==> config.mk <==
export PLATFORM = ihp-sg13g2
export DESIGN_NAME = sia_dmac
export DESIGN_NICKNAME = d
export VERILOG_FILES = /design/src/rtl/sia_dmac.sv
export SDC_FILE = /design/constraint.sdc
export NUM_CORES = 1
export LEC_CHECK = 0
export BUFFER_PORTS_ARGS = -buffer_cell sg13g2_buf_2
export CORE_UTILIZATION = 55
export CTS_CLUSTER_SIZE = 6
export DETAILED_ROUTE_END_ITERATION = 8
export PLACE_DENSITY = 0.9
export REMOVE_ABC_BUFFERS = 1
export SYNTH_ARGS = -nofsm -noshare
export SYNTH_HDL_FRONTEND = slang
export SYNTH_SLANG_ARGS = --single-unit
==> constraint.sdc <==
create_clock -name clk_i -period 3.6 [get_ports clk_i]
set_input_delay 0.54 -clock clk_i [delete_from_list [all_inputs] [get_ports clk_i]]
set_output_delay 0.54 -clock clk_i [all_outputs]
set_load 0.02 [all_outputs]
==> src/rtl/sia_dmac.sv <==
// sia_dmac: two-channel DMA between the SIA data register and memory over a pipelined
// Wishbone master. The TX channel is built only when SIA_DMAC_TX_EN is defined.
module sia_dmac #(
   parameter int unsigned      ADR_W        = 23,
   parameter int unsigned      CNT_W        = 16,
   parameter logic [ADR_W-1:0] SIA_DATA_ADR = '0
) (
   input  logic             clk_i,
   input  logic             reset_i,
   input  logic             rx_not_empty_i,
   input  logic             tx_not_full_i,
   input  logic             rx_start_i,
   input  logic [ADR_W:1]   rx_adr_i,
   input  logic [CNT_W-1:0] rx_cnt_i,
   input  logic             tx_start_i,
   input  logic [ADR_W:1]   tx_adr_i,
   input  logic [CNT_W-1:0] tx_cnt_i,
   input  logic             rx_stop_i,
   input  logic             tx_stop_i,
   output logic             rx_busy_o,
   output logic             tx_busy_o,
   output logic             rx_done_o,
   output logic             tx_done_o,
   output logic             m_cyc_o,
   output logic             m_stb_o,
   output logic             m_we_o,
   output logic [ADR_W:1]   m_adr_o,
   output logic [1:0]       m_sel_o,
   output logic [15:0]      m_dat_o,
   input  logic [15:0]      m_dat_i,
   input  logic             m_ack_i,
   input  logic             m_stall_i
);

   localparam logic [2:0] IDLE    = 3'd0;
   localparam logic [2:0] RD_REQ  = 3'd1;
   localparam logic [2:0] RD_WAIT = 3'd2;
   localparam logic [2:0] WR_REQ  = 3'd3;
   localparam logic [2:0] WR_WAIT = 3'd4;

   logic [2:0]       state_q;
   logic             gnt_q;      // 0 = RX, 1 = TX
   logic [ADR_W:1]   adr_q;
   logic [15:0]      hold_q;

   logic             rx_busy_q, rx_done_q, rx_pend_q;
   logic [ADR_W:1]   rx_ptr_q;
   logic [CNT_W-1:0] rx_cnt_q;
   logic             tx_busy_q, tx_done_q, tx_pend_q;
   logic [ADR_W:1]   tx_ptr_q;
   logic [CNT_W-1:0] tx_cnt_q;
   logic             rr_q;       // 1 = TX preferred on the next contended grant

   logic rx_elig, tx_elig, gnt_nxt, wr_ack;
   logic rx_fin, tx_fin, rx_inflight, tx_inflight, rx_abort, tx_abort;

   // A stop in the same cycle masks eligibility so a stopped channel is never granted.
   assign rx_elig     = rx_busy_q & rx_not_empty_i & ~rx_stop_i;
   assign tx_elig     = tx_busy_q & tx_not_full_i & ~tx_stop_i;
   assign gnt_nxt     = tx_elig & (~rx_elig | rr_q);
   assign wr_ack      = (state_q == WR_WAIT) & m_ack_i;
   assign rx_fin      = wr_ack & ~gnt_q;
   assign tx_fin      = wr_ack & gnt_q;
   assign rx_inflight = (state_q != IDLE) & ~gnt_q;
   assign tx_inflight = (state_q != IDLE) & gnt_q;
   assign rx_abort    = rx_stop_i | rx_pend_q;
   assign tx_abort    = tx_stop_i | tx_pend_q;

   always_ff @(posedge clk_i or posedge reset_i) begin
      if (reset_i) begin
         state_q <= IDLE;
         gnt_q   <= 1'b0;
         adr_q   <= '0;
         hold_q  <= '0;
      end else begin
         case (state_q)
            IDLE: if (rx_elig | tx_elig) begin
               gnt_q   <= gnt_nxt;
               adr_q   <= gnt_nxt ? tx_ptr_q : SIA_DATA_ADR;
               state_q <= RD_REQ;
            end
            RD_REQ: if (!m_stall_i) state_q <= RD_WAIT;
            RD_WAIT: if (m_ack_i) begin
               hold_q  <= m_dat_i;
               adr_q   <= gnt_q ? SIA_DATA_ADR : rx_ptr_q;
               state_q <= WR_REQ;
            end
            WR_REQ: if (!m_stall_i) state_q <= WR_WAIT;
            WR_WAIT: if (m_ack_i) state_q <= IDLE;
            default: state_q <= IDLE;
         endcase
      end
   end

   // A stop on the granted channel is parked until the write ack closes the pair.
   always_ff @(posedge clk_i or posedge reset_i) begin
      if (reset_i) begin
         rx_busy_q <= 1'b0;
         rx_done_q <= 1'b0;
         rx_pend_q <= 1'b0;
         rx_ptr_q  <= '0;
         rx_cnt_q  <= '0;
      end else begin
         rx_done_q <= 1'b0;
         if (rx_fin) begin
            rx_ptr_q  <= rx_ptr_q + ADR_W'(1);
            rx_cnt_q  <= rx_cnt_q - CNT_W'(1);
            rx_pend_q <= 1'b0;
            if (rx_abort || rx_cnt_q == CNT_W'(1)) rx_busy_q <= 1'b0;
            rx_done_q <= ~rx_abort & (rx_cnt_q == CNT_W'(1));
         end else if (rx_stop_i) begin
            if (rx_inflight) rx_pend_q <= 1'b1;
            else             rx_busy_q <= 1'b0;
         end else if (rx_start_i && !rx_busy_q) begin
            if (rx_cnt_i == '0) begin
               rx_done_q <= 1'b1;
            end else begin
               rx_busy_q <= 1'b1;
               rx_ptr_q  <= rx_adr_i;
               rx_cnt_q  <= rx_cnt_i;
            end
         end
      end
   end

`ifdef SIA_DMAC_TX_EN
   always_ff @(posedge clk_i or posedge reset_i) begin
      if (reset_i) begin
         tx_busy_q <= 1'b0;
         tx_done_q <= 1'b0;
         tx_pend_q <= 1'b0;
         tx_ptr_q  <= '0;
         tx_cnt_q  <= '0;
         rr_q      <= 1'b0;
      end else begin
         tx_done_q <= 1'b0;
         if (state_q == IDLE && (rx_elig || tx_elig)) rr_q <= ~gnt_nxt;
         if (tx_fin) begin
            tx_ptr_q  <= tx_ptr_q + ADR_W'(1);
            tx_cnt_q  <= tx_cnt_q - CNT_W'(1);
            tx_pend_q <= 1'b0;
            if (tx_abort || tx_cnt_q == CNT_W'(1)) tx_busy_q <= 1'b0;
            tx_done_q <= ~tx_abort & (tx_cnt_q == CNT_W'(1));
         end else if (tx_stop_i) begin
            if (tx_inflight) tx_pend_q <= 1'b1;
            else             tx_busy_q <= 1'b0;
         end else if (tx_start_i && !tx_busy_q) begin
            if (tx_cnt_i == '0) begin
               tx_done_q <= 1'b1;
            end else begin
               tx_busy_q <= 1'b1;
               tx_ptr_q  <= tx_adr_i;
               tx_cnt_q  <= tx_cnt_i;
            end
         end
      end
   end
`else
   logic unused_tx;
   assign unused_tx = ^{tx_start_i, tx_adr_i, tx_cnt_i, tx_fin, tx_inflight, tx_abort};
   assign tx_busy_q = 1'b0;
   assign tx_done_q = 1'b0;
   assign tx_pend_q = 1'b0;
   assign tx_ptr_q  = '0;
   assign tx_cnt_q  = '0;
   assign rr_q      = 1'b0;
`endif

   assign rx_busy_o = rx_busy_q;
   assign rx_done_o = rx_done_q;
   assign tx_busy_o = tx_busy_q;
   assign tx_done_o = tx_done_q;
   assign m_cyc_o   = (state_q != IDLE);
   assign m_stb_o   = (state_q == RD_REQ) | (state_q == WR_REQ);
   assign m_we_o    = (state_q == WR_REQ) | (state_q == WR_WAIT);
   assign m_sel_o   = {2{m_cyc_o}};
   assign m_adr_o   = adr_q;
   assign m_dat_o   = hold_q;

endmodule
# After elaboration in Yosys (flattened, before gate mapping)
# Index checks and enable logic that the tools add are counted.
[op_classes]
addsub = 2
eq_ne = 15
muxes = 30
bitwise_logic = 9
n_reduce_logical = 17
[ops]
columns = ["op", "count"]
rows = [
  ["$mux W23", 6],
  ["$mux W16", 4],
  ["$pmux W23 S2", 1],
  ["$add A23 B1 Y23 const B", 1],
  ["$eq A16 B1 Y1 const B", 1],
  ["$logic_not A16 Y1", 1],
  ["$sub A16 B1 Y16 const B", 1],
  ["$mux W3", 5],
  ["$pmux W3 S5", 1],
  ["$mux W1", 13],
  ["$ne A2 B2 Y1 const B", 6],
  ["$reduce_bool A2 Y1", 4],
  ["$eq A3 B2 Y1 const B", 2],
  ["$ne A3 B3 Y1 const B", 2],
  ["$reduce_and A3 Y1", 2],
  ["$reduce_bool A3 Y1", 2],
  ["$reduce_and A5 Y1", 1],
  ["$and A1 B1 Y1", 4],
  ["$ne A2 B1 Y1 const B", 2],
  ["$reduce_and A2 Y1", 2],
  ["$reduce_and A4 Y1", 1],
  ["$eq A3 B1 Y1 const B", 1],
  ["$eq A3 B3 Y1 const B", 1],
  ["$logic_not A3 Y1", 1],
  ["other kinds (5)", 8],
]
[totals]
regBits = 84
in_bits = 104

# Logic depth before layout (Yosys ltp)
# Gate-level depths: netlist of run 1.
[depth]
word_depth = 5
ltp_mapped = 8

# Worst setup path before layout of run 1
# Ideal clock, no wire load.
[synth_timing]
path_kind = "in2reg"
from = "input rx_cnt_i[6]"
to = "register rx_ptr_q[3] in the netlist's numbering"
setup_time_ns = 0.129
arrival_ns = 1.356
required_time_ns = 3.471
setup_slack_ns = 2.115
stages = 7
cell_sequence = "nor4_1 -> nand4_1 -> nand3_1 -> buf_2 -> buf_2 -> nor2_1 -> nor3_1"
[synth_between]
elab_chain_len = 3
[synth_lines]
columns = ["item", "line_no", "text"]
rows = [
  ["from (decl)", "14", "input logic [CNT_W-1:0] rx_cnt_i,"],
  ["$logic_not A16 Y1", "115", "if (rx_cnt_i == '0) begin"],
  ["$ne A2 B2 Y1 (no line)", "n/a", ""],
  ["$reduce_and A3 Y1 (no line)", "n/a", ""],
  ["to (signal assigned)", "106", "rx_ptr_q <= rx_ptr_q + ADR_W'(1);"],
  ["to (signal assigned)", "119", "rx_ptr_q <= rx_adr_i;"],
  ["to (decl)", "47", "logic [ADR_W:1] rx_ptr_q;"],
]
# Every way passes these cells.
# A chain may end at the register's enable or synchronous reset.

# Worst setup path after layout of run 1
[layout_timing]
from = "register state_q[1]"
to = "register rx_cnt_q[8]"
[layout_between]
elab_chain_len = 4
elab_cells_between_ends = 7
[layout_lines]
columns = ["item", "line_no", "text"]
rows = [
  ["from (decl)", "41", "logic [2:0] state_q;"],
  ["from (signal assigned)", "71", "state_q <= IDLE;"],
  ["from (signal assigned)", "80", "state_q <= RD_REQ;"],
  ["from (signal assigned)", "82", "RD_REQ: if (!m_stall_i) state_q <= RD_WAIT;"],
  ["$eq A3 B3 Y1 *", "61", "assign wr_ack = (state_q == WR_WAIT) & m_ack_i;"],
  ["$and A1 B1 Y1 *", "61", ""],
  ["$ne A2 B2 Y1 (no line), or another cell as far along", "n/a", ""],
  ["$reduce_and A3 Y1 (no line)", "n/a", ""],
  ["to (signal assigned)", "107", "rx_cnt_q <= rx_cnt_q - CNT_W'(1);"],
  ["to (signal assigned)", "120", "rx_cnt_q <= rx_cnt_i;"],
  ["to (decl)", "48", "logic [CNT_W-1:0] rx_cnt_q;"],
]
# Mark *: on every way between the ends. The rest lies on a longest branch, timed or not.

==> impl_metrics.csv, run 1 <==
group,metric,value,unit
sta,setup_viol,0,
final_layout,finish.instance_area,8980,um^2
sta,fmax,0.587,GHz
sta,holdWs,287,ps
route,routedWlPerCell,26.6,um
setup_path,cp-start-kind,"flop",
final_layout,area_growth,20.5,%
sta,setup_slack,1900,ps
power_and_ir_drop,power,3.56,mW
sta,period_share,47.3,%
clocking,numCtsBuffers,17,
setup_path,crit_fanout,8,
sta,worst_pin_slew,488,ps
grt,overflow,0,
clocking,clk_pin_slew,40,ps
setup_path,path_buf_inv,2,
clocking,clkSinkCount,84,
floorplanning,rows,30,
clocking,clock_latency,330,ps
sta,rsz0062_at_grt,"false",
place,numPortBuffers,107,
route,drtIter0Drc,242,
floorplanning,start_util,56.6,%
sta,period_needed,1700,ps
setup_path,end_kind,"flop",
place,place.gp.congestion,0.564,
setup_path,crit_chain,"nand2b_1 -> nor2_1 -> nor3_1 -> buf_1 -> buf_1 -> a221oi_1 -> o21ai_1",
clocking,cts_tree,"done",
final_layout,antenna_cells,0,
route,routed_wl,15600,um
power_and_ir_drop,ir_drop,8.00,mV
final_layout,drive_above_1_share,21.9,%
route,highest_layer,"Metal5",
logic_synthesis,yosysSeqAreaShare,55.2,%
logic_synthesis,syn_area_per_cell,17.0,um^2
clocking,cts_setup_buffers,0,
logic_synthesis,synth_cell_type_count,31,
clocking,clock-root-buffer,"buf_4",
route,routedLengthmetal2,7930,um
logic_synthesis,syn_inst,438,
clocking,ctsResizeCount,0,
sta,drv_fanout,1,
place,dp_hpwl,12300,um
place,dpl-instance-area,8530,um^2
status,status,"finished with violations",
run,drv_cap,0,
logic_synthesis,yosys_warnings,1,
route,wl_metal4,541,um
clocking,cts_buffer_depth,2,
route,vias_per_cell,6.32,
floorplanning,tapCellCount,0,
grt,grt_max_degree,17,
grt,grt_pass1_vias,3831,
route,dr_total_vias,3719,
logic_synthesis,synth_flop_cell,"dfrbpq_1",
sta,maxSlewViolCount,0,
logic_synthesis,ys_ff_latch,84,
logic_synthesis,synth.area.top_cells,"dfrbpq_1 55%, a22oi_1 4.5%, mux2_1 4.4%",
clocking,h-tree-depth,4,
grt,grt_pass1_wl,25000,um
worst_hold_path,hp-class,"reg -> reg",
sta,fin_worst_skew,4.57,ps
status,violations,"fanout limit",
logic_synthesis,synthTopCellsByCount,"84 x dfrbpq_1, 51 x inv_1, 31 x a22oi_1, 29 x nor2_1, 28 x nand2_1",
power_and_ir_drop,power.density,396,nW/um^2
setup_path,max_stage_delay,430,ps
clocking,hold_buffers,0,
logic_synthesis,synth.cell_area,7460,um^2
route,drc,0,
sta,hold_viol_final,0,
grt,track_usage,9.34,%
route,first_pass_iters,4,
route,wl_metal3,7120,um
floorplanning,core_area,13200,um^2
floorplanning,die-area,22900,um^2
route,ant_nets,0,
logic_synthesis,yosys.area.top_type,"dfrbpq_1",
place,dp_slack,1620,ps
setup_path,slowest_stage,"nor3_1",
final_layout,layout.nets,682,
power_and_ir_drop,power.leakage,320,nW
logic_synthesis,synthMostInstantiatedCell,"dfrbpq_1",
setup_path,crit_family,"simple AND/OR/NAND/NOR gates",
setup_path,critPathKind,"reg -> reg",
sta,setup_tns,0,ps
sta,relSlewSlack,80.6,%
grt,antenna_found_initial,0,
floorplanning,dieWidth,151,um
floorplanning,io_pins,152,
setup_path,worstPathArrival,1900,ps
setup_path,cp_data_required_time,3790,ps
logic_synthesis,synth_top_cell_area_share,55.2,%
setup_path,cpMostUsedCell,"buf_1",
floorplanning,dieHeight,151,um
## area by class of cell
class	instances	area [um^2]
timing repair buffer	144	1240
inverter	51	278
sequential	84	4120
multi-input combinational	278	2880
clock inverter	12	65.3
tie	2	14.5
clock buffer	17	392
fill	618	4190
## worst reg2reg max path, stage by stage (launching register included)
cell and delay [ps]:
dfrbpq_1 250, nand2b_1 150, nor2_1 130, nor3_1 430, buf_1 270, buf_1 180
a221oi_1 110, o21ai_1 60
## state kept, by name, indices dropped and copies added, names as in the netlist
| signal | cells |
|---|---|
| m_adr_o | 23 |
| rx_ptr_q | 23 |
| m_dat_o | 16 |
| rx_cnt_q | 16 |
| state_q | 3 |
| rx_busy_o | 1 |
| rx_done_o | 1 |
| rx_pend_q | 1 |
## routing by layer
layer   global-route usage (%)  vias to the layer above
Metal1                       -                     1903
Metal2                    23.8                     1701
Metal3                    14.7                      111
Metal4                  0.0591                        4
Metal5                       0                        -
## layout by cell type, fill, tap and decap left out, drive strengths merged
master | synthesis | final
a21o | 2 | 2
a21oi | 19 | 19
a221oi | 11 | 11
a22oi | 31 | 31
and2 | 4 | 4
and3 | 6 | 6
and4 | 5 | 5
buf | 24 | 161
dfrbpq | 84 | 84
inv | 51 | 63
mux2 | 18 | 18
nand2 | 28 | 28
nand2b | 8 | 8
nand3 | 22 | 22
nand3b | 2 | 2
nand4 | 13 | 13
nor2 | 29 | 29
nor2b | 9 | 9
nor3 | 20 | 20
nor4 | 13 | 13
o21ai | 23 | 23
or2 | 6 | 6
or3 | 6 | 6
or4 | 2 | 2
tielo | 1 | 2
xnor2 | 1 | 1
## path summary, 6_finish.rpt
| path | start | cells past startpoint | slack, ps | to |
|---|---|---|---|---|
| setup / recovery | state_q[1] | 7 | 1900 | rx_cnt_q[8] |
| hold / removal | rx_cnt_q[4] | 2 | 290 | rx_cnt_q[4] |
| setup reg to reg | state_q[1] | 7 | 1900 | rx_cnt_q[8] |
| hold reg to reg | rx_cnt_q[4] | 2 | 290 | rx_cnt_q[4] |
| max in group asynchronous | reset_i | 6 | 2170 | rx_ptr_q[18] |
| min in group asynchronous | reset_i | 2 | 450 | m_dat_o[12] |
## kinds of logic after synthesis
| group | count (synthesis) | share of synthesized area (%) |
|---|---|---|
| compound gates | 86 | 12.1 |
| flops | 84 | 55.2 |
| simple gates | 173 | 21.9 |
| other cells | 1 | 0.0973 |
| xor+xnor | 1 | 0.195 |
| buf+inv | 75 | 6.11 |
| mux | 18 | 4.38 |
## metrics by stage
stage,std cells,utilization (%)
global route,588,68.2
global placement,559,64.7
CTS,588,68.2
floorplan,415,-
detailed placement,559,64.7
finish,588,68.2
## power breakdown
part / internal, mW / switching, mW / total, mW
logic: 0.390 / 0.507 / 0.896
clock network: 0.345 / 0.250 / 0.595
registers: 1.84 / 0.225 / 2.07
Power figures use the tool's default switching activity.
==> inputs of run 2 (changes only) <==
CORE_UTILIZATION = 46   (was 55)
PLACE_DENSITY = 0.8   (was 0.9)
clock period = 1.5 ns   (was 3.6 ns; I/O delays follow)
==> impl_metrics.csv, run 2 (synthesized netlist as in run 1, its figures left out) <==
group,metric,value,unit
sta,hold_viol_final,0,
grt,track_usage,8.13,%
clocking,clock-root-buffer,"buf_4",
worst_hold_path,hold_end,"rx_done_o",
clocking,cts_buffer_depth,2,
route,wl_metal4,514,um
clocking,clock_latency,330,ps
clocking,numCtsBuffers,17,
sta,relSlewSlack,88.0,%
sta,setup_viol,0,
final_layout,post-route-util,58.0,%
route,drtIter0Drc,289,
clocking,cts_tree,"done",
floorplanning,dieHeight,162,um
sta,holdWs,43.3,ps
sta,worst_pin_slew,301,ps
sta,fmax,0.745,GHz
floorplanning,tapCellCount,0,
grt,overflow,0,
setup_path,cp_data_required_time,1710,ps
setup_path,critPathKind,"reg -> reg",
floorplanning,die-area,26300,um^2
floorplanning,dieWidth,162,um
status,status,"finished with violations",
floorplanning,rows,33,
sta,period_needed,1340,ps
clocking,clkSinkCount,84,
final_layout,finish.instance_area,9160,um^2
grt,grt_max_degree,17,
clocking,cts_setup_buffers,0,
worst_hold_path,hold_depth,2,
place,dpl-instance-area,8710,um^2
sta,drv_fanout,1,
setup_path,r2r-start,"state_q[1]",
place,place.gp.congestion,0.530,
route,routed_wl,15900,um
route,routedWlPerCell,26.4,um
setup_path,reg2reg_depth,7,
route,vias_per_cell,6.24,
grt,use_metal2,20.4,%
route,drc,0,
route,dr_total_vias,3760,
setup_path,cp-start-kind,"flop",
grt,metal3_usage,13.0,%
floorplanning,io_pins,152,
power_and_ir_drop,ir_drop,12.9,mV
sta,rsz0062_at_grt,"false",
sta,period_share,89.5,%
run,drv_cap,0,
worst_hold_path,hp-class,"in -> reg",
place,dp_hpwl,12800,um
sta,setup_slack,158,ps
status,violations,"fanout limit",
final_layout,layout.nets,697,
clocking,hold_buffers,0,
power_and_ir_drop,power.leakage,474,nW
clocking,ctsResizeCount,0,
setup_path,crit_fanout,8,
final_layout,area_growth,22.9,%
grt,busiest_layer,"Metal2",
floorplanning,start_util,47.2,%
grt,grt_pass1_vias,3755,
clocking,h-tree-depth,4,
route,first_pass_iters,4,
place,numPortBuffers,107,
setup_path,reg2reg_slack,160,ps
setup_path,r2r_end,"rx_cnt_q[7]",
clocking,clk_pin_slew,30,ps
final_layout,drive_above_1_share,24.4,%
sta,setup_tns,0,ps
route,ant_nets,0,
setup_path,end_kind,"flop",
final_layout,fillers,831,
setup_path,worstPathArrival,1550,ps
final_layout,layout.cells.non_filler,603,
power_and_ir_drop,power.density,936,nW/um^2
final_layout,antenna_cells,0,
grt,antenna_found_initial,0,
floorplanning,core_area,15800,um^2
route,wl_metal3,7370,um
final_layout,final_cell_mix,"121 x buf_2, 84 x dfrbpq_1, 63 x inv_1",
place,dp_slack,15.4,ps
route,routedLengthmetal2,8030,um
worst_hold_path,holdCritStartpoint,"rx_stop_i",
grt,grt_pass1_wl,24400,um
grt,use_metal4,0.0173,%
power_and_ir_drop,power,8.58,mW
final_layout,final_common_cell,"buf_2",
sta,fin_worst_skew,4.45,ps
sta,maxSlewViolCount,0,
place,dp_cells,574,
-- run 2: changes by cell type in the layout (fill, tap and decap cells not counted) --
cell   change
buf_1      -3
buf_2     +14
buf_4      +2
buf_8      +2
-- run 2: worst max-delay path: stages (launching register included) --
cell and delay [ps]:
dfrbpq_1 230, nand2b_1 180, nor2_1 160, buf_2 160, buf_2 140, and2_1 160
a21o_1 130, o21ai_1 60
-- run 2: how the worst max path moves through the flow --
stage                         endpoint  cells after the start          from  slack, ps
after global placement    rx_ptr_q[17]                      8  rx_cnt_i[11]         80
after detailed placement  rx_ptr_q[22]                      7  rx_cnt_i[11]         20
final                      rx_cnt_q[7]                      7    state_q[1]        160
after global routing       rx_cnt_q[6]                      7    state_q[1]         10
after CTS                  rx_cnt_q[7]                      7    state_q[1]        160
after floorplan            rx_cnt_q[1]                      5    state_q[1]       -840
-- run 2: layer usage --
layer | share of wire, % | vias up
Metal3 | 46 | 100
Metal1 | - | 1936
Metal5 | 0 | -
Metal4 | 3.2 | 0
Metal2 | 50 | 1724
-- run 2: power breakdown --
group          internal (mW)  switching, mW
sequential              4.42          0.542
combinational          0.984           1.22
clock                  0.828          0.588
total                   6.23           2.35
-- run 2: final cells by class --
class / count / area, um^2 / area share (%)
flip-flops and latches: 84 / 4120 / 44.9
clock buffers: 17 / 392 / 4.28
multi-input cells: 278 / 2880 / 31.4
tie cells: 2 / 14.5 / 0.158
inverters: 51 / 278 / 3.03
clock inverters: 12 / 65.3 / 0.713
repair buffers: 159 / 1420 / 15.5
==> inputs of run 3 (changes only) <==
SETUP_SLACK_MARGIN = 0.3   (was not set)
==> impl_metrics.csv, run 3 (synthesized netlist as in run 1, its figures left out) <==
group,metric,value,unit
status,status,"finished with violations",
status,violations,"fanout limit",
grt,use_metal4,0.0173,%
sta,setup_viol,0,
final_layout,final_common_cell,"buf_2",
floorplanning,start_util,47.2,%
setup_path,worstPathArrival,1430,ps
grt,use_metal2,20.6,%
place,numPortBuffers,107,
setup_path,slowest_stage,"or4_1",
setup_path,cp-start-kind,"flop",
clocking,h-tree-depth,4,
setup_path,critPathKind,"reg -> reg",
sta,hold_viol_final,0,
sta,holdWs,42.9,ps
grt,grt_pass1_wl,24500,um
worst_hold_path,hold_end,"rx_done_o",
sta,period_share,81.0,%
route,drc,0,
sta,fin_worst_skew,3.07,ps
clocking,hold_buffers,0,
setup_path,crit_family,"simple AND/OR/NAND/NOR gates",
floorplanning,core_area,15800,um^2
worst_hold_path,hold_depth,2,
final_layout,fillers,771,
worst_hold_path,holdCritStartpoint,"rx_stop_i",
route,dr_total_vias,4029,
floorplanning,tapCellCount,0,
sta,worst_pin_slew,251,ps
power_and_ir_drop,power.density,905,nW/um^2
route,drtIter0Drc,332,
sta,relSlewSlack,90.0,%
place,dp_hpwl,12800,um
setup_path,max_stage_delay,250,ps
floorplanning,dieHeight,162,um
floorplanning,rows,33,
setup_path,crit_fanout,4,
sta,drv_fanout,1,
grt,grt_max_degree,17,
final_layout,area_growth,32.8,%
grt,track_usage,8.18,%
setup_path,r2r_end,"rx_done_o",
grt,overflow,0,
floorplanning,die-area,26300,um^2
sta,period_needed,1210,ps
final_layout,antenna_cells,0,
setup_path,reg2reg_depth,5,
place,place.gp.congestion,0.530,
floorplanning,io_pins,152,
clocking,clk_pin_slew,40,ps
route,routed_wl,17100,um
power_and_ir_drop,ir_drop,23.2,mV
grt,busiest_layer,"Metal2",
grt,metal3_usage,12.9,%
route,routedWlPerCell,26.2,um
run,drv_cap,0,
route,vias_per_cell,6.15,
sta,setup_tns,0,ps
clocking,numCtsBuffers,17,
clocking,clock_latency,330,ps
setup_path,r2r-start,"rx_cnt_q[9]",
setup_path,reg2reg_slack,290,ps
clocking,clkSinkCount,84,
worst_hold_path,hp-class,"in -> reg",
route,first_pass_iters,4,
final_layout,layout.nets,749,
setup_path,path_buf_inv,0,
final_layout,post-route-util,62.6,%
sta,rsz0062_at_grt,"true",
clocking,cts_buffer_depth,2,
final_layout,drive_above_1_share,31.1,%
route,ant_nets,0,
setup_path,crit_chain,"or4_1 -> nor4_2 -> nand4_1 -> o21ai_1 -> nor2b_1",
power_and_ir_drop,power.leakage,443,nW
sta,fmax,0.823,GHz
clocking,clock-root-buffer,"buf_4",
grt,antenna_found_initial,0,
final_layout,final_cell_mix,"122 x buf_2, 71 x buf_1, 66 x dfrbpq_1",
sta,maxSlewViolCount,0,
floorplanning,dieWidth,162,um
setup_path,cp_data_required_time,1720,ps
clocking,cts_tree,"done",
setup_path,end_kind,"flop",
grt,grt_pass1_vias,3781,
[run 3: cell count changes in the layout (fill, tap and decap cells not counted), sizes merged]
| cell | change |
|---|---|
| buf | +52 |
[run 3: area by class of cell]
| class | count | area (um^2) | area share [%] |
|---|---|---|---|
| Clock buffer | 17 | 392 | 3.96 |
| Clock inverter | 12 | 65.3 | 0.660 |
| Inverter | 51 | 278 | 2.80 |
| Multi-Input combinational cell | 278 | 3020 | 30.5 |
| Sequential cell | 84 | 4150 | 41.9 |
| Tie cell | 2 | 14.5 | 0.147 |
| Timing Repair Buffer | 211 | 1980 | 20.0 |
[run 3: worst max-delay path by stage]
stage                       startpoint  cells after the start            to  slack (ps)
after floorplan             state_q[1]                      5   rx_cnt_q[1]        -840
after global placement    rx_cnt_i[11]                      8  rx_ptr_q[17]          80
after detailed placement  rx_cnt_i[11]                      7  rx_ptr_q[22]          20
after CTS                   state_q[2]                      6  rx_ptr_q[21]         290
after global routing       rx_ptr_q[9]                      6  rx_ptr_q[23]         240
final                      rx_cnt_q[9]                      5     rx_done_o         290
[run 3: worst reg2reg max path: stages (launching register included)]
cell and delay [ps]:
dfrbpq_2 190, or4_1 250, nor4_2 160, nand4_1 220, o21ai_1 160, nor2b_1 120
[run 3: power breakdown]
group	internal (mW)	total, mW	switching [mW]
sequential	4.46	4.99	0.525
combinational	1.19	2.55	1.36
clock	0.828	1.42	0.594
total	6.48	8.96	2.48
[run 3: metrics by stage]
stage / setup WS [ps] / cell area (um^2) / cells / total power, mW
6_report: 285 / 9900 / 655 / 8.96
5_1_grt: 239 / 9900 / 655 / 9.41
3_3_place_gp: 75.5 / 8710 / 574 / 7.06
3_5_place_dp: 15.4 / 8710 / 574 / 7.19
4_1_cts: 294 / 9360 / 616 / 8.70
2_1_floorplan: -836 / 7290 / 415 / 6.21
[run 3: timing repair]
item	CTS	global route
setup endpoints to repair	43	69
resized for setup	16	53
setup buffers	13	39
pin swaps	8	23
[run 3: routing by layer]
layer | wire length (um) | vias to the layer above
Metal1 | - | 2036
Metal2 | 8750 | 1840
Metal3 | 7640 | 151
Metal4 | 750 | 2
Metal5 | 1 | -
